--- src/rtl/pair_split_rx.sv ---
// Serial-to-pair receiver: even-index bits land on mid1, odd-index bits on mid2,
// and completed pairs queue in a small FIFO behind a valid/ready handshake.
module pair_split_rx #(
    parameter int   DEPTH = 4,
    parameter logic PAD   = 1'b0
) (
    input  logic                   clk1,
    input  logic                   rst_n,
    input  logic                   in_valid,
    output logic                   in_ready,
    input  logic                   in_bit,
    input  logic                   in_last,
    output logic                   out_valid,
    input  logic                   out_ready,
    output logic                   mid1,
    output logic                   mid2,
    output logic                   out_last,
    output logic                   out_odd,
    output logic [$clog2(DEPTH):0] count
);

    localparam int          AW   = $clog2(DEPTH);
    localparam logic [AW:0] FULL = (AW+1)'(DEPTH);

    typedef enum logic {EVEN, ODD} phase_t;

    typedef struct packed {
        logic mid1;
        logic mid2;
        logic last;
        logic odd;
    } pair_t;

    phase_t          phase;
    logic            hold;
    logic [AW-1:0]   wr_ptr;
    logic [AW-1:0]   rd_ptr;
    pair_t           mem [DEPTH];
    pair_t           push_pair;
    pair_t           head;
    logic            in_xfer;
    logic            push;
    logic            pop;

    assign out_valid = (count != '0);
    assign pop       = out_valid && out_ready;
    // A pop in the same cycle frees the slot an ODD or closing bit needs.
    assign in_ready  = rst_n && ((count < FULL) || pop);
    assign in_xfer   = in_valid && in_ready;
    assign push      = in_xfer && ((phase == ODD) || in_last);

    always_comb begin
        // NOTE: both branches assign every field, so no latch can be inferred.
        if (phase == ODD) begin
            push_pair = '{mid1: hold, mid2: in_bit, last: in_last, odd: 1'b0};
        end else begin
            push_pair = '{mid1: in_bit, mid2: PAD, last: 1'b1, odd: 1'b1};
        end
    end

    assign head = out_valid ? mem[rd_ptr] : '0;
    assign {mid1, mid2, out_last, out_odd} = head;

    // NOTE: state uses non-blocking assignments so every register samples pre-edge values.
    always_ff @(posedge clk1) begin
        if (!rst_n) begin
            phase  <= EVEN;
            hold   <= 1'b0;
            wr_ptr <= '0;
            rd_ptr <= '0;
            count  <= '0;
        end else begin
            if (in_xfer) begin
                if (phase == EVEN && !in_last) begin
                    hold  <= in_bit;
                    phase <= ODD;
                end else begin
                    phase <= EVEN;
                end
            end
            // DEPTH is a power of two, so the pointers wrap by natural overflow.
            if (push) wr_ptr <= wr_ptr + 1'b1;
            if (pop)  rd_ptr <= rd_ptr + 1'b1;
            if (push && !pop) begin
                count <= count + 1'b1;
            end else if (pop && !push) begin
                count <= count - 1'b1;
            end
        end
    end

    // NOTE: the pair storage has no reset; count gates every read of it.
    always_ff @(posedge clk1) begin
        if (push) mem[wr_ptr] <= push_pair;
    end

endmodule
--- config.mk ---
export PLATFORM = ihp-sg13g2
export DESIGN_NAME = pair_split_rx
export DESIGN_NICKNAME = d
export VERILOG_FILES = /design/src/rtl/pair_split_rx.sv
export SDC_FILE = /design/constraint.sdc
export NUM_CORES = 1
export LEC_CHECK = 0
export ABC_AREA = 1
export BUFFER_PORTS_ARGS = -buffer_cell sg13g2_buf_2
export CAP_MARGIN = 40
export CORE_MARGIN = 25
export CORE_UTILIZATION = 50
export CTS_BUF_LIST = sg13g2_buf_8
export DETAILED_ROUTE_END_ITERATION = 8
export PLACE_DENSITY = 0.83
export REMOVE_ABC_BUFFERS = 1
export SLEW_MARGIN = 30
export SYNTH_ARGS = -nofsm -noshare
export SYNTH_HDL_FRONTEND = slang
export SYNTH_SLANG_ARGS = --single-unit
--- constraint.sdc ---
create_clock -name clk1 -period 1.2 [get_ports clk1]
set_input_delay 0.12 -clock clk1 [delete_from_list [all_inputs] [get_ports clk1]]
set_output_delay 0.12 -clock clk1 [all_outputs]
set_load 0.03 [all_outputs]
--- ihp-sg13g2_excerpts/config.mk ---
# From ihp-sg13g2/config.mk (excerpt)
# A value set with ?= is a default, which the design's own settings replace.
export DONT_USE_CELLS += \
sg13g2_lgcp_1 \
sg13g2_sighold \
sg13g2_slgcp_1 \
sg13g2_dfrbp_2
export MIN_ROUTING_LAYER    ?= Metal2
export MAX_ROUTING_LAYER    ?= Metal5
--- ihp-sg13g2_excerpts/tech.lef ---
# From ihp-sg13g2/lef/sg13g2_tech.lef (excerpt)
LAYER Metal2
  TYPE ROUTING ;
  DIRECTION VERTICAL ;
  PITCH 0.48 ;
  WIDTH 0.20 ;
END Metal2
LAYER Metal3
  TYPE ROUTING ;
  DIRECTION HORIZONTAL ;
  PITCH 0.42 ;
  WIDTH 0.20 ;
END Metal3
LAYER Metal4
  TYPE ROUTING ;
  DIRECTION VERTICAL ;
  PITCH 0.48 ;
  WIDTH 0.20 ;
END Metal4
LAYER Metal5
  TYPE ROUTING ;
  DIRECTION HORIZONTAL ;
  PITCH 0.42 ;
  WIDTH 0.20 ;
END Metal5
# From ihp-sg13g2/lef/sg13g2_stdcell.lef (excerpt)
SITE CoreSite
  CLASS CORE ;
  SIZE 0.48 BY 3.78 ;
END CoreSite
--- ihp-sg13g2_excerpts/setRC.tcl ---
# From ihp-sg13g2/setRC.tcl (excerpt)
# kohm/um and pF/um, for estimates until the routed wires are extracted.
set_layer_rc -layer Metal2 -resistance 2.53519E-03 -capacitance 1.69121E-04
set_layer_rc -layer Metal3 -resistance 1.54329E-03 -capacitance 1.82832E-04
set_layer_rc -layer Metal4 -resistance 6.31424E-04 -capacitance 1.66454E-04
set_layer_rc -layer Metal5 -resistance 6.84051E-04 -capacitance 8.57431E-05
set_wire_rc -signal -resistance 2.07259E-03 -capacitance 1.73072E-04
set_wire_rc -clock -resistance 2.48603E-03 -capacitance 1.44812E-04
--- ihp-sg13g2_excerpts/cells.lib ---
/* Parts of the Liberty data used for synthesis and timing (excerpt, values as in the source). It
   holds, for a selection of cell families, the type with the most total area after synthesis of the
   first run. Some cells of the worst setup path after synthesis of the first run are included. Some
   of that path's arcs have their delay table, in full. Further tables are examples, with their
   first few index points only. Everything else is left out. */
/* ihp-sg13g2/lib/sg13g2_stdcell_typ_1p20V_25C.lib */
library (sg13g2_stdcell_typ_1p20V_25C) {
  delay_model : table_lookup;
  capacitive_load_unit (1,pf);
  leakage_power_unit : "1pW";
  time_unit : "1ns";
  voltage_unit : "1V";
  nom_temperature : 25;
  nom_voltage : 1.2;
  operating_conditions (sg13g2_stdcell_typ_1p20V_25C) {
    process : 1;
    temperature : 25;
    voltage : 1.2;
  }
  lu_table_template (TIMING_DELAY_7x7ds1) {
    variable_1 : input_net_transition;
    variable_2 : total_output_net_capacitance;
  }
  power_lut_template (passive_POWER_7x1ds1) {
    variable_1 : input_transition_time;
  }
  cell (sg13g2_a21oi_1) {
    area : 9.072;
    cell_leakage_power : 114.477;
    pin (Y) {
      direction : "output";
      function : "!((A1*A2)+B1)";
      max_capacitance : 0.3;
    }
    pin (A1) {
      direction : "input";
      capacitance : 0.00301392;
      rise_capacitance : 0.00298592;
      fall_capacitance : 0.00304192;
    }
    pin (A2) {
      direction : "input";
      capacitance : 0.00304949;
      rise_capacitance : 0.00309582;
      fall_capacitance : 0.00300316;
    }
    pin (B1) {
      direction : "input";
      capacitance : 0.00287829;
      rise_capacitance : 0.0029488;
      fall_capacitance : 0.00280779;
    }
  }
  cell (sg13g2_dfrbpq_1) {
    area : 48.9888;
    cell_leakage_power : 510.516;
    pin (Q) {
      direction : "output";
      function : "IQ";
      max_capacitance : 0.3;
      timing () {
        related_pin : "CLK";
        timing_sense : non_unate;
        timing_type : rising_edge;
        cell_fall (TIMING_DELAY_7x7ds1) {
          index_1 ("0.0186, 0.0966, 0.174, 0.3294, 0.6408, 1.263, 2.5074");
          index_2 ("0.001, 0.0234, 0.039, 0.0648, 0.108, 0.18, 0.3");
          values ( \
            "0.154285, 0.209118, 0.243731, 0.300859, 0.396453, 0.555453, 0.820278", \
            "0.191894, 0.246853, 0.281603, 0.338701, 0.434144, 0.593605, 0.857955", \
            "0.217177, 0.272107, 0.306819, 0.363899, 0.459339, 0.618299, 0.883161", \
            "0.253708, 0.308658, 0.343414, 0.400468, 0.495945, 0.654813, 0.919667", \
            "0.304544, 0.359502, 0.394272, 0.451322, 0.546755, 0.705678, 0.97054", \
            "0.373717, 0.428682, 0.463415, 0.520528, 0.615938, 0.774976, 1.03977", \
            "0.460282, 0.51517, 0.549932, 0.607023, 0.702482, 0.861511, 1.12629" \
          );
        }
      }
    }
    pin (CLK) {
      direction : "input";
      capacitance : 0.00276968;
      rise_capacitance : 0.00296935;
      fall_capacitance : 0.00253673;
      internal_power () {
        rise_power (passive_POWER_7x1ds1) {
          index_1 ("0.0186, 0.0966, 0.174");
          values ( \
            "0.0110468, 0.0106605, 0.0106869" \
          );
        }
      }
    }
    pin (D) {
      direction : "input";
      capacitance : 0.00141962;
      rise_capacitance : 0.00140953;
      fall_capacitance : 0.00142972;
    }
    pin (RESET_B) {
      direction : "input";
      capacitance : 0.00508666;
      rise_capacitance : 0.00509659;
      fall_capacitance : 0.00507838;
    }
    ff (IQ,IQN) {
      clear : "RESET_B'";
      clocked_on : "CLK";
      next_state : "D";
    }
  }
  cell (sg13g2_inv_1) {
    area : 5.4432;
    cell_leakage_power : 63.0032;
    pin (Y) {
      direction : "output";
      function : "!(A)";
      max_capacitance : 0.3;
      timing () {
        related_pin : "A";
        timing_sense : negative_unate;
        timing_type : combinational;
        cell_rise (TIMING_DELAY_7x7ds1) {
          index_1 ("0.0186, 0.0966, 0.174, 0.3294, 0.6408, 1.263, 2.5074");
          index_2 ("0.001, 0.0234, 0.039, 0.0648, 0.108, 0.18, 0.3");
          values ( \
            "0.0205647, 0.0848969, 0.128137, 0.199515, 0.318905, 0.518173, 0.849492", \
            "0.0398334, 0.127379, 0.172342, 0.243951, 0.363448, 0.563548, 0.894211", \
            "0.0494593, 0.16103, 0.211237, 0.285953, 0.405855, 0.604919, 0.93662", \
            "0.06145, 0.213087, 0.276414, 0.363301, 0.491278, 0.693125, 1.02497", \
            "0.0755205, 0.288689, 0.374069, 0.487653, 0.64212, 0.86334, 1.20383", \
            "0.0904964, 0.386189, 0.508826, 0.663145, 0.869187, 1.1435, 1.52963", \
            "0.103076, 0.507299, 0.680755, 0.904929, 1.19043, 1.56201, 2.05537" \
          );
        }
      }
    }
    pin (A) {
      direction : "input";
      capacitance : 0.00286745;
      rise_capacitance : 0.0029192;
      fall_capacitance : 0.00281571;
    }
  }
  cell (sg13g2_nand2_1) {
    area : 7.2576;
    pin (Y) {
      direction : "output";
      function : "!(A*B)";
      max_capacitance : 0.3;
      timing () {
        related_pin : "B";
        timing_sense : negative_unate;
        timing_type : combinational;
        cell_fall (TIMING_DELAY_7x7ds1) {
          index_1 ("0.0186, 0.0966, 0.174, 0.3294, 0.6408, 1.263, 2.5074");
          index_2 ("0.001, 0.0234, 0.039, 0.0648, 0.108, 0.18, 0.3");
          values ( \
            "0.0350609, 0.128175, 0.191859, 0.297118, 0.473446, 0.766725, 1.25585", \
            "0.0596944, 0.16506, 0.229528, 0.335047, 0.5114, 0.805367, 1.2942", \
            "0.0739712, 0.196359, 0.264002, 0.370969, 0.547623, 0.84148, 1.33094", \
            "0.0923331, 0.247586, 0.323694, 0.43819, 0.618674, 0.913244, 1.40263", \
            "0.116725, 0.327295, 0.421046, 0.55329, 0.750662, 1.05624, 1.54838", \
            "0.151386, 0.445147, 0.56843, 0.735453, 0.970356, 1.31214, 1.83084", \
            "0.202186, 0.606791, 0.781096, 1.00635, 1.30755, 1.72415, 2.31785" \
          );
        }
      }
    }
    pin (A) {
      direction : "input";
      capacitance : 0.00288593;
      rise_capacitance : 0.00292764;
      fall_capacitance : 0.00284422;
    }
    pin (B) {
      direction : "input";
      capacitance : 0.00297812;
      rise_capacitance : 0.00309603;
      fall_capacitance : 0.0028602;
    }
  }
  cell (sg13g2_o21ai_1) {
    area : 9.072;
    cell_leakage_power : 126.64;
    pin (Y) {
      direction : "output";
      function : "!((A1+A2)*B1)";
      max_capacitance : 0.3;
    }
    pin (A1) {
      direction : "input";
      capacitance : 0.00337155;
      rise_capacitance : 0.00346418;
      fall_capacitance : 0.00327892;
    }
    pin (A2) {
      direction : "input";
      capacitance : 0.0033406;
      rise_capacitance : 0.00352754;
      fall_capacitance : 0.00315366;
    }
    pin (B1) {
      direction : "input";
      capacitance : 0.00320963;
      rise_capacitance : 0.00329962;
      fall_capacitance : 0.00311964;
    }
  }
}
==> Cells and area after synthesis of the first run, for the excerpt's cell types <==
{ "synth_cell_usage": {"columns": ["lib_cell", "n", "total_area_um2"], "rows": [
  ["dfrbpq_1", 27, 1322.7],
  ["a21oi_1", 23, 208.7],
  ["o21ai_1", 14, 127.0],
  ["inv_1", 20, 108.9],
  ["nand2_1", 15, 108.9],
  ["other types (16)", 50, 511.7],
  ["all cells", 149, 2387.8]
]} }

==> Slew, load and delay along the worst setup path after synthesis of the first run <==
OpenSTA, ideal clock, no wires.
{ "synth_path_start": {"path_type": "register to register", "launch_clock_arrival_ns": 0.0000} }
{ "synth_path_arcs": {"columns": ["lib_cell", "pins", "edges", "input_slew_ns", "fanout", "output_load_pF", "arc_delay_ns"], "rows": [
  ["dfrbpq_1", "CLK -> Q", "rise -> fall", 0.0000, 5, 0.0420, 0.2413],
  ["inv_1", "A -> Y", "fall -> rise", 0.1340, 2, 0.0062, 0.0676],
  ["nand3_1", "B -> Y", "rise -> fall", 0.0543, 3, 0.0357, 0.2777],
  ["nand2_1", "A -> Y", "fall -> rise", 0.3081, 4, 0.0148, 0.1534],
  ["nand2_1", "B -> Y", "rise -> fall", 0.1241, 2, 0.0059, 0.0891],
  ["nand2_1", "A -> Y", "fall -> rise", 0.0649, 3, 0.0090, 0.0626],
  ["nand2_1", "A -> Y", "rise -> fall", 0.0682, 1, 0.0028, 0.0534],
  ["nand2_1", "A -> Y", "fall -> rise", 0.0383, 1, 0.0029, 0.0340],
  ["nand3_1", "A -> Y", "rise -> fall", 0.0321, 1, 0.0030, 0.0610],
  ["a21oi_1", "A1 -> Y", "fall -> rise", 0.0615, 1, 0.0014, 0.0636]
]} }
{ "synth_path_end": {"arrival_ns": 1.1034, "required_time_ns": 1.0745, "path_slack_ns": -0.0289} }

==> flow_summary.yaml, run 1 <==
status:
  outcome: "finished clean"
place:
  gp_congestion: 0.500
  pre_cts_ws_ns: 0.0155
  io_buffers: 14
  placedCellCount: 192
  dp_hpwl_um: 3110
clock_tree:
  cts_root_buf: "buf_8"
  path_clk_slew_ns: 0.03
  cts_buffers: 5
  worstSkewPairLatency_ns: 0.14
  cts.sinks: 27
  cts.path.max_buffers: 2
  cts_hold_buf: 0
  cts_tree: "done"
  cts_max_level: 2
grt:
  grt_pass1_wl_um: 6520
  grt_start_max_net_pins: 9
  grt_pass1_vias: 1109
  grt_use_total_pct: 4.20
  antenna_found_initial: 0
  overflow: 0
detailed_routing:
  first_pass_iters: 4
  via_per_inst: 5.49
  wire_per_inst_um: 19.5
  drc: 0
  postRouteAntennaNets: 0
  drt-initial-drc-count: 94
  routed_wl_um: 4000
  vias: 1126
timing:
  fmax_mhz: 869
  tightest_slew_ns: 0.246
  rsz0062_at_grt: "yes"
  fin_crit_sh_pct: 95.9
  maxSlewViolCount: 0
  final.setup.worst_slack_ns: 0.0497
  period_needed_ns: 1.15
  max_slew_margin_pct: 90.2
  clock-skew-final_ns: 0.00192
  drv_fanout: 0
  hold_violations: 0
  setup_viol: 0
  tns_ns: 0
setup_path:
  worst-r2r-setup-slack_ns: 0.05
  end_kind: "flop"
  cp_max_fo: 6
  cp.arrival_ns: 1.17
  path_class: "flop to flop"
  reg2reg_depth: 9
  worstPathRequired_ns: 1.22
  cp-start-kind: "flop"
layout:
  stdcell_count: 205
  num_antenna_cells: 0
  mostFrequentLayoutCell: "tiehi"
  drive_gt1_share_pct: 17.1
  area_growth_pct: 21.4
  nNetsFinal: 212
  final_cell_mix: "tiehi (27), dfrbpq_1 (26), a21oi_1 (23)"
pwr:
  ir_drop_uv: 6470
  p_int_w: 0.00185
  power.density_nw_per_um2: 820
  finalPower_w: 0.00238
  clkPwrFrac_pct: 21.7
  p_seq_share_pct: 60.1
  p_leak_nw: 109
  swShare_pct: 22.3
  p_sw_w: 0.000530
  p_comb_share_pct: 18.2
floorplanning:
  die-area_um2: 14200
  start_util_pct: 54.1
  die_h_um: 119
  taps: 0
  fp.dieW_um: 119
  num_rows: 17
  core-area_um2: 4410
  io_pins: 15
worst_hold_path:
  hp-class: "input port to flop"
  whs_path_depth: 3
logic_synthesis:
  synth-xor-area-share_pct: 0.608
  yosysTopAreaCellShare_pct: 55.4
  synth_cell_types: 21
  synth_comb_area_leader: "simple AND/OR/NAND/NOR gates"
  netlist_area_um2: 2390
  yosysTopAreaCell: "dfrbpq_1"
  synthMuxAreaShare_pct: 3.04
  yosys_warnings: 1
  synth_compound_area_share_pct: 14.1
  synthTopCellsByArea: "dfrbpq_1 (55%), a21oi_1 (8.7%), o21ai_1 (5.3%), inv_1 (4.6%), nand2_1 (4.6%)"
  yosysSeqAreaShare_pct: 55.4
  ys_ff_latch: 27
  synthSimpleGateAreaFrac_pct: 19.8
  synthCells: 149
  syn_area_per_cell_um2: 16.0
flow_run:
  cap_violations: 0
power by group through the flow:
stage | Combinational [W] | Clock [W] | Sequential (W)
2_1_floorplan | 0.000274 | 0 | 0.00144
3_3_place_gp | 0.000403 | 0 | 0.00143
3_5_place_dp | 0.000418 | 0 | 0.00144
4_1_cts | 0.000422 | 0.000530 | 0.00143
5_1_grt | 0.000483 | 0.000563 | 0.00144
6_report | 0.000432 | 0.000516 | 0.00143
final timing paths:
path,startpoint,endpoint
max reg2reg,count[2],mem[3][3]
min reg2reg,mem[1][2],mem[1][2]
min,rst_n,hold
max,count[2],mem[3][3]
per-layer routing:
layer / wire, um / part of all wire, % / up-vias / global-route usage, %
Metal5: 0 / 0 / - / 0
Metal4: 132 / 3.3 / 0 / 0.0665
Metal3: 1570 / 39 / 29 / 5.87
Metal2: 2290 / 57 / 505 / 11.6
Metal1: - / - / 592 / -
area by class of cell:
type	count	area, um2
fill	223	1510
sequential	27	1320
multi-input combinational	97	904
timing repair buffer	25	212
tie	27	196
inverter	23	138
clock buffer	5	118
clock inverter	1	5.44
state kept, by name, indices dropped and copies added (netlist names), named ones only:
signal	count
mem	16
count	3
rd_ptr	2
wr_ptr	2
hold	1
phase	1
worst max-delay path, stage by stage (launching register included):
cell and delay, ns:
dfrbpq_2 0.19, nand2_2 0.03, nand3_1 0.12, nor2b_2 0.09, buf_2 0.10, inv_4 0.03
nor2_2 0.08, inv_2 0.05, nor2_2 0.13, mux2_1 0.19
cells in the mapped netlist, drive strengths merged:
| library cell | number |
|---|---|
| dfrbpq | 27 |
| a21oi | 23 |
| inv | 23 |
| nand2 | 16 |
| nor2 | 16 |
| o21ai | 14 |
| nand3 | 8 |
| nor3 | 7 |
| nand2b | 5 |
| mux2 | 4 |
| nor2b | 2 |
| and2 | 1 |
| buf | 1 |
| tiehi | 1 |
| xnor2 | 1 |
per-stage QoR:
stage / util [%] / cell area [um2] / hold WS [ns]
floorplan: - / 2550 / 0.207
global placement: 61.4 / 2710 / 0.295
global route: 65.7 / 2900 / 0.164
detailed placement: 61.4 / 2710 / 0.296
finish: 65.7 / 2900 / 0.155
CTS: 64.2 / 2830 / 0.149
cells by family after synthesis:
group                  Yosys count
AND/OR/NAND/NOR                 55
flip-flops                      27
buffers and inverters           24
multiplexers                     4
XOR/XNOR                         1
AO/OA/AOI/OAI                   37
other                            1
repair_timing:
action,in CTS,in global routing
setup endpoints to repair,0,9
gates resized for setup,0,5
setup buffers,0,7
hold endpoints to repair,0,0
No activity file was read; power rests on OpenSTA's default activity.
==> inputs of run 2 (changes only) <==
Settings changed: CORE_UTILIZATION 50 to 59.
==> run 2 against run 1 <==
Net effect:
- critical endpoint is now count[1]
- core utilization is 9.5 points higher
- largest cell class unchanged
- maximum frequency is 3.9% higher
- largest power group unchanged
- combinational power is 3% lower
- sequential cell count stayed put
- global-route usage is 0.28 points higher
==> flow_summary.yaml, run 2 (same netlist as run 1, synthesis figures left out) <==
layout:
  largest_reg_flops: 16
  nNetsFinal: 207
  final_area_um2: 2860
  num_antenna_cells: 0
  area_growth_pct: 19.8
  final_cell_mix: "tiehi (27), dfrbpq_1 (26), a21oi_1 (22)"
  mostFrequentLayoutCell: "tiehi"
  drive_gt1_share_pct: 16.5
  reg.largest.list: "mem: 16 flops, count: 3 flops"
  top_register: "mem"
clock_tree:
  cts_root_buf: "buf_8"
  cts_buffers: 5
  cts_hold_buf: 0
  worstSkewPairLatency_ns: 0.14
  path_clk_slew_ns: 0.03
  cts_max_level: 2
  cts.sinks: 27
  cts.path.max_buffers: 2
  cts_tree: "done"
detailed_routing:
  drt-initial-drc-count: 59
  first_pass_iters: 4
  wire_per_inst_um: 18.4
  routed_wl_um: 3690
  via_per_inst: 5.18
  postRouteAntennaNets: 0
  vias: 1035
  drc: 0
place:
  dp_hpwl_um: 2970
  io_buffers: 14
  gp_congestion: 0.485
  placed_area_um2: 2710
  pre_cts_ws_ns: 0.0435
timing:
  fmax_mhz: 903
  final.setup.worst_slack_ns: 0.0925
  drv_fanout: 0
  hold_violations: 0
  tightest_slew_ns: 0.262
  period_needed_ns: 1.11
  max_slew_margin_pct: 89.6
  fin_crit_sh_pct: 92.3
  setup_viol: 0
  clock-skew-final_ns: 0.00136
  maxSlewViolCount: 0
setup_path:
  cp_common_cell: "nand2_1"
  crit_slowest_cell: "dfrbpq_1"
  cp.arrival_ns: 1.12
  cp_max_fo: 4
  end_kind: "flop"
  worstPathRequired_ns: 1.21
  cp-start-kind: "flop"
  path_class: "flop to flop"
  crit_chain: "nand2_2 > nand3_1 > nor2b_2 > buf_2 > nand2_1 > nand2_1 > nand2_1 > nand2_1 > nand3_1 > a21oi_2"
  cpPeakStageDelay_ns: 0.20
pwr:
  p_leak_nw: 75.2
  finalPower_w: 0.00236
  power.density_nw_per_um2: 824
  ir_drop_uv: 5980
status:
  outcome: "finished clean"
grt:
  antenna_found_initial: 0
  overflow: 0
  grt_start_max_net_pins: 9
  grt_pass1_wl_um: 6090
  grt_pass1_vias: 1075
  grt_use_total_pct: 4.48
flow_run:
  cap_violations: 0
worst_hold_path:
  hp-class: "input port to flop"
floorplanning:
  fp.dieW_um: 114
  die-area_um2: 12900
  start_util_pct: 62.8
  core-area_um2: 3800
  taps: 0
  num_rows: 16
  io_pins: 15
  die_h_um: 114
==> run 2: repair_timing <==
item | CTS | global route
endpoints found under the hold margin | 0 | 0
setup endpoints to repair | 0 | 6
setup buffers | 0 | 2
gates resized for setup | 0 | 4
==> run 2: report_power, final <==
| group | switching, W | total (W) | internal [W] |
|---|---|---|---|
| clock network | 0.000202 | 0.000512 | 0.000310 |
| logic | 0.000263 | 0.000417 | 0.000154 |
| registers | 0.0000498 | 0.00143 | 0.00138 |
==> run 2: per-stage QoR <==
step | utilization (%) | hold WS [ns] | cells | setup TNS, ns
finish | 75.2 | 0.158 | 200 | 0
CTS | 74.5 | 0.150 | 198 | 0
global placement | 71.2 | 0.294 | 192 | 0
global route | 75.2 | 0.157 | 200 | -0.0123
detailed placement | 71.2 | 0.295 | 192 | 0
floorplan | - | 0.207 | 174 | -0.0577
==> run 2: critical path: cells and delay by family (launching register included) <==
family | cells | cell delay, ns
and+or+nand+nor | 8 | 0.59
DFF | 1 | 0.20
buffers and inverters | 1 | 0.12
AOI/OAI and AO/OA | 1 | 0.08
==> run 2: per-layer routing <==
layer   track usage (%)  vias up  share of wire [%]  routed length (um)
Metal4                0        0                2.1                  78
Metal1                -      583                  -                   -
Metal2             12.1      440                 60                2200
Metal5                0        -                  0                   0
Metal3             6.53       12                 38                1410
==> run 2: path summary, 6_finish.rpt <==
| path | from | endpoint | slack [ns] | depth (start not counted) |
|---|---|---|---|---|
| max | count[2] | count[1] | 0.09 | 10 |
| max reg2reg | count[2] | count[1] | 0.09 | 10 |
| min reg2reg | mem[0][2] | mem[0][2] | 0.30 | 2 |
| min | rst_n | hold | 0.16 | 3 |
==> run 2: cell type report <==
class | count | area (um2)
Clock buffer | 5 | 118
Clock inverter | 1 | 5.44
Fill cell | 172 | 943
Inverter | 23 | 138
Multi-Input combinational cell | 97 | 905
Sequential cell | 27 | 1320
Tie cell | 27 | 196
Timing Repair Buffer | 20 | 172
==> inputs of run 3 (changes only) <==
Settings changed: CORE_UTILIZATION 59 to 35, PLACE_DENSITY 0.83 to not set.
==> run 3 against run 2 <==
Net effect:
- worst setup slack better by 0.049 ns
- sequential share of layout area down 0.088 points
- total power up 0.40%
- routed wire length up 1.5%
- critical path depth down 4
- clock skew about the same
- clock power up 2%
- via count down 0.77%
- final cell count up 1.0%
- maximum frequency up 4.7%
- non-clock buffer count up 2
- sequential power about the same
==> flow_summary.yaml, run 3 (same netlist as run 1, synthesis figures left out) <==
timing:
  setup_viol: 0
  maxSlewViolCount: 0
  hold_ws_ns: 0.153
  drv_fanout: 0
  tightest_slew_ns: 0.276
  fin_crit_sh_pct: 88.2
  tns_ns: 0
  clock-skew-final_ns: 0.00121
  hold_violations: 0
  max_slew_margin_pct: 89.0
  period_needed_ns: 1.06
  final.setup.worst_slack_ns: 0.142
  rsz0062_at_grt: "no"
  fmax_mhz: 945
detailed_routing:
  vias: 1027
  first_pass_iters: 4
  wire_per_inst_um: 18.5
  drt-initial-drc-count: 62
  routed_wl_um: 3740
  postRouteAntennaNets: 0
  drc: 0
  via_per_inst: 5.08
grt:
  busiest_layer: "Metal2"
  use_metal2_pct: 7.62
  antenna_found_initial: 0
  grt_pass1_wl_um: 5950
  metal3_usage_pct: 5.09
  use_metal4_pct: 0
  grt_pass1_vias: 1012
  overflow: 0
  grt_start_max_net_pins: 9
  grt_use_total_pct: 3.11
clock_tree:
  cts_tree: "done"
  cts_max_level: 2
  cts_buffers: 5
  cts.sinks: 27
  worstSkewPairLatency_ns: 0.14
  cts_root_buf: "buf_8"
  path_clk_slew_ns: 0.03
  cts.path.max_buffers: 2
  cts_hold_buf: 0
worst_hold_path:
  whs_path_depth: 3
  hp-class: "input port to flop"
pwr:
  power.density_nw_per_um2: 826
  p_seq_share_pct: 60.2
  ir_drop_uv: 3840
  p_comb_share_pct: 17.7
  p_sw_w: 0.000520
  swShare_pct: 22.0
  p_leak_nw: 237
  clkPwrFrac_pct: 22.1
  p_int_w: 0.00185
  finalPower_w: 0.00237
floorplanning:
  die-area_um2: 17600
  fp.dieW_um: 133
  io_pins: 15
  die_h_um: 133
  num_rows: 21
  taps: 0
  start_util_pct: 36.6
  core-area_um2: 6520
layout:
  final_cell_mix: "tiehi (27), dfrbpq_1 (26), a21oi_1 (23)"
  reg.largest.list: "mem: 16 flops, count: 3 flops"
  nNetsFinal: 209
  area_growth_pct: 20.0
  drive_gt1_share_pct: 15.3
  top_register: "mem"
  final_area_um2: 2860
  largest_reg_flops: 16
  num_antenna_cells: 0
  mostFrequentLayoutCell: "tiehi"
setup_path:
  worstReg2RegEnd: "mem[3][1]"
  end_kind: "primary output"
  cp_max_fo: 8
  setup.worst_path.end: "mid2"
  cp.arrival_ns: 0.94
  worst-r2r-setup-slack_ns: 0.15
  worstPathRequired_ns: 1.08
  r2r-start: "count[2]"
  cp-start-kind: "flop"
  path_class: "flop to primary output"
  reg2reg_depth: 8
place:
  gp_congestion: 0.490
  placed_area_um2: 2720
  dp_hpwl_um: 2960
  io_buffers: 14
  pre_cts_ws_ns: 0.0681
flow_run:
  cap_violations: 0
status:
  outcome: "finished clean"
## run 3: area by class of cell
class                           instances  area [um2]
Multi-Input combinational cell         97         896
Clock inverter                          1        5.44
Clock buffer                            5         118
Fill cell                             416        3650
Tie cell                               27         196
Timing Repair Buffer                   22         187
Sequential cell                        27        1320
Inverter                               23         138
## run 3: worst max-delay path: stages, from the launching register on
cell and delay (ns):
dfrbpq_2 0.22, inv_1 0.07, buf_2 0.12, a21oi_1 0.11, o21ai_1 0.07, a21oi_1 0.08
buf_2 0.13
## run 3: how the worst min path moves through the flow
| stage | from | endpoint |
|---|---|---|
| final | rst_n | hold |
| after global routing | rst_n | hold |
| after CTS | rst_n | hold |
| after detailed placement | mem[0][2] | mem[0][2] |
| after global placement | mem[1][0] | mem[1][0] |
| after floorplan | rst_n | count[0] |
## run 3: timing repair
item                                    in CTS  in global routing
endpoints found under the setup margin       0                 12
hold endpoints to repair                     0                  0
resized for setup                            0                  2
setup buffers                                0                  2
## run 3: layer usage
| metal | wire length, um | part of all wire, % | vias up |
|---|---|---|---|
| Metal1 | - | - | 591 |
| Metal4 | 44 | 1.2 | 0 |
| Metal2 | 2020 | 54 | 426 |
| Metal3 | 1680 | 45 | 10 |
| Metal5 | 0 | 0 | - |
## run 3: power by group through the flow
stage	Clock, W	Sequential, W	Combinational (W)
6_report	0.000522	0.00142	0.000420
5_1_grt	0.000573	0.00144	0.000471
4_1_cts	0.000542	0.00142	0.000425
3_5_place_dp	0	0.00144	0.000423
3_3_place_gp	0	0.00143	0.000419
2_1_floorplan	0	0.00144	0.000274
## run 3: metrics by stage
stage,util [%],cells
2_1_floorplan,-,174
3_3_place_gp,41.8,194
3_5_place_dp,41.8,194
4_1_cts,43.7,200
5_1_grt,44.0,202
6_report,44.0,202
